==> src/rtl/fetch_stall_controller_if.sv <==
// fetch_stall_controller_if: command/status bundle between Decode/Memory, the stall controller and Fetch.
interface fetch_stall_controller_if #(
   parameter int PC_WIDTH  = 16,
   parameter int CNT_WIDTH = 16
);
   logic                 I_LOCK;
   logic                 I_FRAMESTALL;
   logic                 I_DepStallSignal;
   logic                 I_BranchStallSignal;
   logic                 I_BranchAddrSelect;
   logic [PC_WIDTH-1:0]  I_BranchPC;
   logic                 O_PCWrite;
   logic                 O_PCSel;
   logic [PC_WIDTH-1:0]  O_NextPC;
   logic                 O_FetchStall;
   logic [2:0]           O_State;
   logic                 O_BranchTimeout;
   logic [CNT_WIDTH-1:0] O_StallCount;
   modport master (
      input  I_LOCK, I_FRAMESTALL, I_DepStallSignal, I_BranchStallSignal, I_BranchAddrSelect, I_BranchPC,
      output O_PCWrite, O_PCSel, O_NextPC, O_FetchStall, O_State, O_BranchTimeout, O_StallCount
   );
   modport slave (
      output I_LOCK, I_FRAMESTALL, I_DepStallSignal, I_BranchStallSignal, I_BranchAddrSelect, I_BranchPC,
      input  O_PCWrite, O_PCSel, O_NextPC, O_FetchStall, O_State, O_BranchTimeout, O_StallCount
   );
endinterface

==> src/rtl/fetch_stall_controller.sv <==
// fetch_stall_controller: fetch sequencing FSM merging redirect, frame, branch and dependency stalls.
module fetch_stall_controller #(
   parameter int PC_WIDTH   = 16,
   parameter int BR_TIMEOUT = 8,
   parameter int CNT_WIDTH  = 16
) (
   input logic I_CLOCK,
   input logic I_RESET,
   fetch_stall_controller_if.master bus
);
   localparam logic [2:0] IDLE = 3'd0, RUN = 3'd1, DEP = 3'd2, BRWAIT = 3'd3, REDIR = 3'd4, FRAME = 3'd5;
   localparam int WW = $clog2(BR_TIMEOUT + 1);
   logic [2:0]           state_q, state_d, saved_q, saved_d;
   logic                 pcwrite_q, pcwrite_d, pcsel_q, pcsel_d, fstall_q, fstall_d;
   logic                 timeout_q, timeout_d, pend_q, pend_d;
   logic [PC_WIDTH-1:0]  npc_q, npc_d;
   logic [WW-1:0]        wait_q, wait_d;
   logic [CNT_WIDTH-1:0] cnt_q, cnt_d;
   always_comb begin
      state_d   = state_q;
      saved_d   = saved_q;
      pend_d    = pend_q;
      wait_d    = wait_q;
      npc_d     = npc_q;
      timeout_d = timeout_q;
      if (!bus.I_LOCK) begin
         state_d = IDLE;
         pend_d  = 1'b0;
         wait_d  = '0;
      end else if (state_q == IDLE) begin
         state_d = RUN;
      end else if (bus.I_BranchAddrSelect) begin
         npc_d   = bus.I_BranchPC;
         wait_d  = '0;
         pend_d  = state_q == FRAME && bus.I_FRAMESTALL;
         state_d = (state_q == FRAME && bus.I_FRAMESTALL) ? FRAME : REDIR;
      end else if (state_q == FRAME) begin
         state_d = bus.I_FRAMESTALL ? FRAME : pend_q ? REDIR : saved_q;
         pend_d  = pend_q && bus.I_FRAMESTALL;
      end else if (bus.I_FRAMESTALL) begin
         // a redirect already issued resumes as plain RUN after the freeze
         state_d = FRAME;
         saved_d = (state_q == REDIR) ? RUN : state_q;
      end else if (state_q == RUN) begin
         state_d = bus.I_DepStallSignal ? DEP : bus.I_BranchStallSignal ? BRWAIT : RUN;
      end else if (state_q == DEP) begin
         state_d = bus.I_DepStallSignal ? DEP : bus.I_BranchStallSignal ? BRWAIT : RUN;
      end else if (state_q == BRWAIT) begin
         timeout_d = timeout_q || wait_q == WW'(BR_TIMEOUT - 1);
         state_d   = (wait_q == WW'(BR_TIMEOUT - 1)) ? RUN : BRWAIT;
         wait_d    = (wait_q == WW'(BR_TIMEOUT - 1)) ? '0 : wait_q + WW'(1);
      end else begin
         state_d = RUN;
      end
      pcwrite_d = state_d == RUN || state_d == REDIR;
      pcsel_d   = (state_d == FRAME) ? pcsel_q : state_d == REDIR;
      fstall_d  = (state_d == FRAME) ? fstall_q : (state_d == IDLE || state_d == BRWAIT);
      cnt_d     = (state_d inside {DEP, BRWAIT, FRAME} && cnt_q != '1) ? cnt_q + CNT_WIDTH'(1) : cnt_q;
   end
   always_ff @(negedge I_CLOCK) begin
      if (I_RESET) begin
         state_q   <= IDLE;
         saved_q   <= RUN;
         pcwrite_q <= 1'b0;
         pcsel_q   <= 1'b0;
         fstall_q  <= 1'b1;
         timeout_q <= 1'b0;
         pend_q    <= 1'b0;
         npc_q     <= '0;
         wait_q    <= '0;
         cnt_q     <= '0;
      end else begin
         state_q   <= state_d;
         saved_q   <= saved_d;
         pcwrite_q <= pcwrite_d;
         pcsel_q   <= pcsel_d;
         fstall_q  <= fstall_d;
         timeout_q <= timeout_d;
         pend_q    <= pend_d;
         npc_q     <= npc_d;
         wait_q    <= wait_d;
         cnt_q     <= cnt_d;
      end
   end
   assign bus.O_PCWrite       = pcwrite_q;
   assign bus.O_PCSel         = pcsel_q;
   assign bus.O_NextPC        = npc_q;
   assign bus.O_FetchStall    = fstall_q;
   assign bus.O_State         = state_q;
   assign bus.O_BranchTimeout = timeout_q;
   assign bus.O_StallCount    = cnt_q;
endmodule
==> src/flat_wrapper.sv <==
// flat-port wrapper written by rule: the top's interface ports become plain ports
module fetch_stall_controller_flat 
#(
   parameter int PC_WIDTH   = 16,
   parameter int BR_TIMEOUT = 8,
   parameter int CNT_WIDTH  = 16
)
  (I_CLOCK, I_RESET, bus_I_LOCK, bus_I_FRAMESTALL, bus_I_DepStallSignal, bus_I_BranchStallSignal, bus_I_BranchAddrSelect, bus_I_BranchPC, bus_O_PCWrite, bus_O_PCSel, bus_O_NextPC, bus_O_FetchStall, bus_O_State, bus_O_BranchTimeout, bus_O_StallCount);
  fetch_stall_controller_if #(.PC_WIDTH(PC_WIDTH), .CNT_WIDTH(CNT_WIDTH)) bus_i ();
  input logic I_CLOCK;
  input logic I_RESET;
  input wire logic [$bits(bus_i.I_LOCK)-1:0] bus_I_LOCK;
  input wire logic [$bits(bus_i.I_FRAMESTALL)-1:0] bus_I_FRAMESTALL;
  input wire logic [$bits(bus_i.I_DepStallSignal)-1:0] bus_I_DepStallSignal;
  input wire logic [$bits(bus_i.I_BranchStallSignal)-1:0] bus_I_BranchStallSignal;
  input wire logic [$bits(bus_i.I_BranchAddrSelect)-1:0] bus_I_BranchAddrSelect;
  input wire logic [$bits(bus_i.I_BranchPC)-1:0] bus_I_BranchPC;
  output wire logic [$bits(bus_i.O_PCWrite)-1:0] bus_O_PCWrite;
  output wire logic [$bits(bus_i.O_PCSel)-1:0] bus_O_PCSel;
  output wire logic [$bits(bus_i.O_NextPC)-1:0] bus_O_NextPC;
  output wire logic [$bits(bus_i.O_FetchStall)-1:0] bus_O_FetchStall;
  output wire logic [$bits(bus_i.O_State)-1:0] bus_O_State;
  output wire logic [$bits(bus_i.O_BranchTimeout)-1:0] bus_O_BranchTimeout;
  output wire logic [$bits(bus_i.O_StallCount)-1:0] bus_O_StallCount;
  assign bus_i.I_LOCK = bus_I_LOCK;
  assign bus_i.I_FRAMESTALL = bus_I_FRAMESTALL;
  assign bus_i.I_DepStallSignal = bus_I_DepStallSignal;
  assign bus_i.I_BranchStallSignal = bus_I_BranchStallSignal;
  assign bus_i.I_BranchAddrSelect = bus_I_BranchAddrSelect;
  assign bus_i.I_BranchPC = bus_I_BranchPC;
  assign bus_O_PCWrite = bus_i.O_PCWrite;
  assign bus_O_PCSel = bus_i.O_PCSel;
  assign bus_O_NextPC = bus_i.O_NextPC;
  assign bus_O_FetchStall = bus_i.O_FetchStall;
  assign bus_O_State = bus_i.O_State;
  assign bus_O_BranchTimeout = bus_i.O_BranchTimeout;
  assign bus_O_StallCount = bus_i.O_StallCount;
  fetch_stall_controller #(.PC_WIDTH(PC_WIDTH), .BR_TIMEOUT(BR_TIMEOUT), .CNT_WIDTH(CNT_WIDTH)) u_core (.I_CLOCK(I_CLOCK), .I_RESET(I_RESET), .bus(bus_i));
endmodule
==> config.mk <==
export PLATFORM = asap7
export DESIGN_NAME = fetch_stall_controller_flat
export DESIGN_NICKNAME = d
export VERILOG_FILES = /design/src/rtl/fetch_stall_controller_if.sv /design/src/rtl/fetch_stall_controller.sv /design/src/flat_wrapper.sv
export SDC_FILE = /design/constraint.sdc
export NUM_CORES = 1
export LEC_CHECK = 0
export BUFFER_PORTS_ARGS = -buffer_cell BUFx2_ASAP7_75t_R
export CAP_MARGIN = 0
export CORE_MARGIN = 2
export CORE_UTILIZATION = 59
export CORNER = BC
export CTS_CLUSTER_DIAMETER = 10
export DETAILED_ROUTE_END_ITERATION = 12
export GPL_TIMING_DRIVEN = 0
export PLACE_DENSITY_LB_ADDON = 0.2
export SLEW_MARGIN = 25
export SYNTH_ARGS = -nofsm -noshare
export SYNTH_HDL_FRONTEND = slang
export SYNTH_SLANG_ARGS = --single-unit
==> constraint.sdc <==
# times in ps, capacitances in fF
create_clock -name I_CLOCK -period 610 [get_ports I_CLOCK]
set_input_delay 122 -clock I_CLOCK [delete_from_list [all_inputs] [get_ports I_CLOCK]]
set_output_delay 122 -clock I_CLOCK [all_outputs]
set_load 2 [all_outputs]
* Word level (Yosys, flattened, before mapping)
Index checks and enable logic that the tools add are counted.
** Storage, ports and cells
- Register bits :: 47
- Latch bits :: 0
- Memory bits (writable) :: 0
- Memory bits (read-only) :: 0
- Bits of input ports :: 23
- Output and inout bits :: 39
- Logic and storage cells :: 76
- Memories :: 0
** Cells by class
- Add/subtract/negate cells :: 2
- Multiply operators :: 0
- Divide/modulo/power cells :: 0
- $lt $le $gt $ge :: 0
- Equality and inequality tests :: 16
- Shift-type cells :: 0
- Muxes and demuxes :: 24
- Bitwise operators :: 7
- Reductions and logical operators :: 17
** Operators with widths (count)
- 3-bit two-way mux :: 12
- 4-bit two-way mux :: 7
- 16-bit by 1-bit adder with 16-bit output, second input constant :: 1
- 16-bit != test, second input constant :: 1
- 3-bit by 2-bit == test with 1-bit output, second input constant :: 4
- 3-bit == test, second input constant :: 4
- 8-bit AND reduction :: 1
- 1-bit inverter :: 7
- 3-bit by 1-bit == test with 1-bit output, second input constant :: 2
- 3-bit logical NOT :: 2
- 2-bit != test, second input constant :: 3
- 6-bit AND reduction :: 1
- 5-bit AND reduction :: 1
- 4-bit by 1-bit adder with 4-bit output, second input constant :: 1
- 4-bit by 3-bit == test with 1-bit output, second input constant :: 1
- 2-bit two-way mux :: 2
- 2-bit nonzero test :: 2
- 1-bit logical AND :: 3
- 1-bit logical OR :: 3
- 1-bit two-way mux :: 3
- 3-bit AND reduction :: 1
- 3-bit nonzero test :: 1
- 2-bit by 1-bit != test with 1-bit output, second input constant :: 1
- 2-bit AND reduction :: 1
- 2-bit OR reduction :: 1

* Depth between registers and ports, before layout
Gate-level depths: netlist of run 1.
- Word-level depth :: 13
- Mapped depth :: 10
- Depth with buffers taken out :: 7

==> reports/results.ini, run 1 <==
[detailed_routing]
drt_wl_total_um = 705
via_count = 2697
m4WireLength_um = 82
wl_m3_um = 303
drc = 0
drt_iter0_drc = 86
avgViaCountPerCell = 6.845
ant_nets = 0
wire_per_inst_um = 1.789
first_pass_iters = 3
m2Wirelength_um = 289

[placed_design]
io_buffers = 59
place_congestion = 0.5591
post-place-ws_ps = -20.82
hpwlAfterDp_um = 551.7

[yosys]
synthTopCellsByArea = DFFLQNx1, OA211x2, NAND2x1, INVx1, OAI21x1
synth_top_area_frac = 0.3931
synth-main-ff-cell = DFFLQNx1
seq_area_frac_synth = 0.3931
yosys.area.top_type = DFFLQNx1
async_reset_ff_frac = 0
synth_warnings = 1
synth-seq-cells = 47
synth_compound_area_frac = 0.2321
syn_avg_cell_area_um2 = 0.1277
synth_comb_area_leader = simple AND/OR/NAND/NOR gates
syn-num-nets = 296
syn_area_um2 = 34.86
synth_xor_area_frac = 0.009201
synth_cell_types = 37
synth_fa_ha_area_frac = 0
synthSimpleGateAreaFrac = 0.2555
syn_inst = 273

[clock_network]
htree_levels = 2
clock_tree.root_cell = BUFx2
postCtsSetupBuffers = 0
cts_tree = done
cts_buffers = 5
cts_resized = 0
clock_latency_ps = 42
clk_path_buf_depth = 2
clk_pin_slew_worst_paths_ps = 28
cts_hold_buf = 0
clock-sinks = 47

[die]
die_h_um = 11.69
start_util = 0.6281
rows = 27
ioPinCount = 62
die_area_um2 = 136.6
dieWidth_um = 11.69
core-area_um2 = 55.51

[worst_setup_path]
critPathKind = input port to flop
critPathLaunchType = input port
r2r-start = u_core.bus.O_State[2]
critPathCaptureType = flop
critPathLaunch = bus_I_DepStallSignal
critPathMaxFanout = 10
r2r_cells = 9
cp.arrival_ps = 318
r2r-end = u_core.bus.O_StallCount[10]
endpoint = u_core.bus.O_StallCount[10]
r2r_slack_ps = 344
worstPathRequired_ps = 338

[finish]
drive_gt1_frac = 0.4559
num_antenna_cells = 0
area_growth_pct = 19.11
layout.nets = 362

[power_and_ir_drop]
p_total_w = 0.0002143
power_density_mw_per_mm2 = 5161
irDropWorstVdd_uv = 1344
leakage_nw = 27.41

[timing]
finalClockSkew_ps = 4.326
rsz0062_at_grt = false
slew_headroom = 0.8535
tightestPinTransition_ps = 46.87
drv_slew = 0
worst_slack_ps = 20.20
finalSetupViolations = 0
hold_viol = 0

[run]
maxCapViolations = 0

[global_route]
grt_max_degree = 15
grt-ovfl-total = 0
grt_use_total = 0.06163
grt_pass1_vias = 2368
grt_pass1_wl_um = 1118

[run_status]
outcome = completed

[worst_hold_path]
min-delay-start = u_core.bus.O_BranchTimeout
hold_path_class = flop to flop

-- synthesized netlist by cell type (all sizes together), types with 5 or more instances --
library cell	number
OR3	15
AO21	11
DFFLQN	47
AND3	14
OAI21	13
BUF	15
NAND2	23
INV	47
OA21	5
NOR2	12
OR2	8
OA211	33
OR4	12
-- routing by layer --
layer,up-vias,track usage,share of wire
M2,1428,0.1449,0.41
M1,1062,-,-
M5,0,0.02171,0.043
M6,0,0,0
M4,32,0.02612,0.12
M3,175,0.1088,0.43
M7,-,0,0
-- flip-flops by register name, summed over array words and instances (netlist names) --
signal                      flops
u_core.bus.O_NextPC            16
u_core.bus.O_State              3
u_core.bus.O_StallCount        16
u_core.bus.O_PCSel              1
u_core.saved_q                  3
u_core.bus.O_BranchTimeout      1
u_core.wait_q                   4
u_core.pend_q                   1
u_core.bus.O_PCWrite            1
u_core.bus.O_FetchStall         1
-- where the power goes --
part / leakage, nW / internal, W / total (W) / switching (W)
combinational: 19.2 / 0.0000143 / 0.0000287 / 0.0000144
sequential: 7.66 / 0.000118 / 0.000120 / 0.00000204
clock: 0.582 / 0.0000272 / 0.0000653 / 0.0000381
total: 27.4 / 0.000160 / 0.000214 / 0.0000545
-- final cells by class --
cell class                 instances  area, µm²
multi-input combinational        164      17.32
fill                             315      13.98
sequential                        47      13.71
timing repair buffer              59      4.301
inverter                          47      2.143
buffer                            15      1.691
tap                               54      1.575
clock buffer                       7     0.7144
clock inverter                     1    0.07290
-- how the worst min path moves through the flow --
stage | depth (start not counted) | to | slack (ps)
CTS | 1 | u_core.bus.O_BranchTimeout | 42
floorplan | 1 | u_core.bus.O_BranchTimeout | 41
detailed placement | 1 | u_core.bus.O_BranchTimeout | 42
global route | 1 | u_core.bus.O_BranchTimeout | 43
global placement | 1 | u_core.bus.O_BranchTimeout | 42
finish | 1 | u_core.bus.O_BranchTimeout | 41
-- critical path, stage by stage --
cell,delay [ps]
BUFx2,12
OR2x2,17
OA211x2,21
OR3x2,30
AO21x2,24
OA21x2,19
BUFx6f,16
BUFx12f,15
OR4x1,25
AND3x2,13
-- logic make-up after synthesis --
logic type | after synthesis
flip-flops | 47
XOR/XNOR | 2
AO/OA/AOI/OAI | 69
AND/OR/NAND/NOR | 93
buffers and inverters | 62
-- layout by cell type, fill, tap and decap left out, types with 3 or more instances in the layout --
master | synthesis | routed
AND2x2 | 3 | 3
OR5x1 | 3 | 3
AO31x2 | 3 | 3
OR2x2 | 7 | 7
OR4x2 | 6 | 6
OA211x2 | 33 | 33
DFFLQNx1 | 47 | 47
BUFx6f | 5 | 5
OR4x1 | 6 | 6
OAI21x1 | 13 | 13
INVx1 | 44 | 44
NAND2x1 | 23 | 23
OA21x2 | 5 | 5
OR3x1 | 11 | 11
AO21x1 | 9 | 9
NOR2x1 | 12 | 12
BUFx2 | 7 | 71
AOI21x1 | 3 | 3
AND3x1 | 11 | 11
-- stage by stage --
| stage | area (µm²) | cells | TNS [ps] | hold WS [ps] | util |
|---|---|---|---|---|---|
| after detailed placement | 40.74 | 386 | -163.0 | 42.16 | 0.7339 |
| final | 41.52 | 394 | 0 | 41.32 | 0.7481 |
| after global placement | 40.74 | 386 | -145.6 | 41.77 | 0.7339 |
| after floorplan | 34.86 | 273 | -0.7682 | 40.77 | - |
| after CTS | 41.52 | 394 | 0 | 41.60 | 0.7481 |
| after global routing | 41.52 | 394 | 0 | 43.18 | 0.7481 |
Note: power is estimated with default switching activity, not from simulation.
==> run 2, diff against run 1 <==
--- a/config.mk
+++ b/config.mk
@@ -5,10 +5,11 @@
 export SDC_FILE = /design/constraint.sdc
 export NUM_CORES = 1
 export LEC_CHECK = 0
+export ABC_AREA = 1
 export BUFFER_PORTS_ARGS = -buffer_cell BUFx2_ASAP7_75t_R
 export CAP_MARGIN = 0
 export CORE_MARGIN = 2
-export CORE_UTILIZATION = 59
+export CORE_UTILIZATION = 60
 export CORNER = BC
 export CTS_CLUSTER_DIAMETER = 10
 export DETAILED_ROUTE_END_ITERATION = 12
==> constraint.sdc (replaced) <==
# times in ps, capacitances in fF
create_clock -name I_CLOCK -period 760 [get_ports I_CLOCK]
set_input_delay 152 -clock I_CLOCK [delete_from_list [all_inputs] [get_ports I_CLOCK]]
set_output_delay 152 -clock I_CLOCK [all_outputs]
set_load 2 [all_outputs]
==> run 2 against run 1 <==
  * Clock-buffer cell count grew 1
  * Cell count grew 12%
  * Clock skew shrank 0.49 ps
  * Clock power shrank 29%
  * Via count grew 2.9%
  * Utilization shrank 1.1 points
  * Flip-flop and latch count is the same
  * Final area grew 13%
  * Worst setup slack gained 43 ps
  * Synthesized cell count grew 15%
  * Total power shrank 22%
  * Largest power group unchanged
==> reports/results.ini, run 2 <==
[yosys]
syn-num-nets = 337  ; +14%
synth_xor_area_frac = 0.03608  ; +0.02688
synth-seq-cells = 47  ; unchanged
synth_top_area_frac = 0.3426  ; -0.05058
synthSimpleGateAreaFrac = 0.2795  ; +0.02398
syn_area_um2 = 40.01  ; +15%
yosysMostFrequentCell = INVx1
synth_warnings = 1  ; unchanged
synth_comb_area_leader = simple AND/OR/NAND/NOR gates
synth-main-ff-cell = DFFLQNx1
synth_compound_area_frac = 0.2391  ; +0.006947
synth_cell_types = 32  ; -14%
async_reset_ff_frac = 0  ; unchanged
seq_area_frac_synth = 0.3426  ; -0.05058
synthTopCellsByArea = DFFLQNx1, AOI21x1, OAI21x1, INVx1, NAND2x1
syn_inst = 314  ; +15%
synth_fa_ha_area_frac = 0  ; unchanged
yosys.area.top_type = DFFLQNx1
syn_avg_cell_area_um2 = 0.1274  ; -0.22%
yosys-top-cells-count = INVx1, DFFLQNx1, AOI21x1

[clock_network]
clock_latency_ps = 41  ; about the same
clk_pin_slew_worst_paths_ps = 27  ; about the same
cts_buffers = 5  ; unchanged
cts_tree = done
clock-sinks = 47  ; unchanged
cts_hold_buf = 0  ; unchanged
clk_path_buf_depth = 2  ; unchanged
htree_levels = 2  ; unchanged
cts_resized = 0  ; unchanged
postCtsSetupBuffers = 0  ; unchanged
clock_tree.root_cell = BUFx2

[worst_setup_path]
r2r_slack_ps = 488  ; +144 ps
cp.arrival_ps = 348  ; +31 ps
path_delay_family = simple AND/OR/NAND/NOR gates
critPathLaunchType = input port
r2r_cells = 11  ; +2
r2r-end = u_core.bus.O_StallCount[8]
cpMostUsedCell = AOI21x1
crit_path_cell_trace = BUFx2 -> NOR2x1 -> NAND2x1 -> NOR2x1 -> OAI21x1 -> INVx2 -> AOI21x1 -> AOI21x1 -> NOR2x2 -> BUFx12f -> NAND2x2 -> AOI21x1
critPathCaptureType = flop
critPathKind = input port to flop
crit_buf_inv = 3  ; unchanged
critPathLaunch = bus_I_FRAMESTALL
r2r-start = u_core.bus.O_State[0]
max_stage_delay_ps = 31  ; about the same
cp.depth = 12  ; +2
critPathMaxFanout = 10  ; unchanged
crit_slowest_cell = AOI21x1
worstPathRequired_ps = 411  ; +74 ps
endpoint = u_core.bus.O_StallCount[8]

[worst_hold_path]
hold_path_class = flop to flop

[finish]
mostFrequentLayoutCell = BUFx2
multi_input_area_um2 = 22.19  ; +28%
drive_gt1_frac = 0.3953  ; -0.06059
final_core_util = 0.7370  ; -0.01109
finalInstanceArea_um2 = 46.74  ; +13%
num_antenna_cells = 0  ; unchanged
ff_latch_area_um2 = 13.71  ; unchanged
area_growth_pct = 16.84
n_fill_cell = 348  ; +10%
layout.nets = 404  ; +12%
final_cell_mix = BUFx2, INVx1, DFFLQNx1

[power_and_ir_drop]
power_density_mw_per_mm2 = 3585  ; -31%
irDropWorstVdd_uv = 906.1  ; -33%
leakage_nw = 29.13  ; +6.3%

[detailed_routing]
wl_m3_um = 330  ; +8.9%
drt_iter0_drc = 53  ; -38%
wire_per_inst_um = 1.730  ; -3.3%
via_count = 2775  ; +2.9%
drc = 0  ; unchanged
avgViaCountPerCell = 6.307  ; -7.9%
m4WireLength_um = 99  ; +21%
ant_nets = 0  ; unchanged
first_pass_iters = 3  ; unchanged
m2Wirelength_um = 279  ; -3.5%
drt_wl_total_um = 761  ; +7.9%

[timing]
tightestPinTransition_ps = 61.73  ; +14.85 ps
rsz0062_at_grt = false
finalSetupViolations = 0  ; unchanged
slew_headroom = 0.8071  ; -0.04642
hold_viol = 0  ; unchanged
drv_slew = 0  ; unchanged
setup-tns-final_ps = 0  ; unchanged
finalClockSkew_ps = 3.840  ; -0.4866 ps

[die]
die_area_um2 = 148.0  ; +8.4%
rows = 29  ; +7.4%
dieWidth_um = 12.17  ; +4.1%
start_util = 0.6308  ; +0.002754
core-area_um2 = 63.42  ; +14%
ioPinCount = 62  ; unchanged
die_h_um = 12.17  ; +4.1%

[global_route]
grt_use_total = 0.06522  ; +0.003586
grt_pass1_wl_um = 1287  ; +15%
grt_pass1_vias = 2723  ; +15%
grt_max_degree = 14  ; -1
grt-ovfl-total = 0  ; unchanged

[placed_design]
place_congestion = 0.5512  ; -1.4%
io_buffers = 60  ; +1.7%
postPlaceCellArea_um2 = 46.07  ; +13%
hpwlAfterDp_um = 628.6  ; +14%

[run]
maxCapViolations = 0  ; unchanged

[run_status]
outcome = completed

## run 2: routing by layer
metal | track usage | share of wire | vias to the layer above
M1 | - | - | 1155
M2 | 0.1372 | 0.37 | 1426
M3 | 0.1184 | 0.43 | 151
M5 | 0.02740 | 0.067 | 0
M6 | 0 | 0 | 0
M7 | 0 | 0 | -
M4 | 0.03817 | 0.13 | 43
## run 2: power breakdown
group          switching, W  leakage [nW]  internal [W]
clock network     0.0000296         0.435     0.0000169
logic             0.0000148          21.0     0.0000102
registers        0.00000122          7.66     0.0000948
total             0.0000456          29.1      0.000122
## run 2: cell type report
class	instances	area share
multi-input cells	193	0.4747
flip-flops and latches	47	0.2932
repair buffers	60	0.09357
inverters	61	0.06207
well taps	58	0.03618
plain buffers	13	0.02589
clock buffers	8	0.01435
## run 2: cells by family (layout without fill, tap and decap cells)
| logic type | count (synthesis) | after routing |
|---|---|---|
| AND/OR/NAND/NOR | 101 | 101 |
| AO/OA/AOI/OAI | 83 | 83 |
| buffers and inverters | 74 | 142 |
| flip-flops | 47 | 47 |
| XOR/XNOR | 9 | 9 |
## run 2: how the worst min path moves through the flow
stage                       from           endpoint  slack, ps  depth (start not counted)
4_1_cts        u_core.saved_q[0]  u_core.saved_q[0]         40                          1
3_5_place_dp    u_core.wait_q[2]   u_core.wait_q[2]         42                          1
6_report       u_core.saved_q[0]  u_core.saved_q[0]         40                          1
2_1_floorplan   u_core.wait_q[2]   u_core.wait_q[2]         41                          1
5_1_grt         u_core.wait_q[2]   u_core.wait_q[2]         42                          1
3_3_place_gp    u_core.wait_q[2]   u_core.wait_q[2]         42                          1
## run 2: stage by stage
step / worst slack [ps] / hold WS (ps) / total power, W / instances
after floorplan: 43.09 / 40.73 / 0.0001175 / 314
after global placement: 24.98 / 41.77 / 0.0001241 / 432
after detailed placement: 24.23 / 41.96 / 0.0001244 / 432
after CTS: 66.40 / 39.82 / 0.0001685 / 440
after global routing: 55.91 / 41.56 / 0.0001724 / 440
final: 63.17 / 39.64 / 0.0001676 / 440
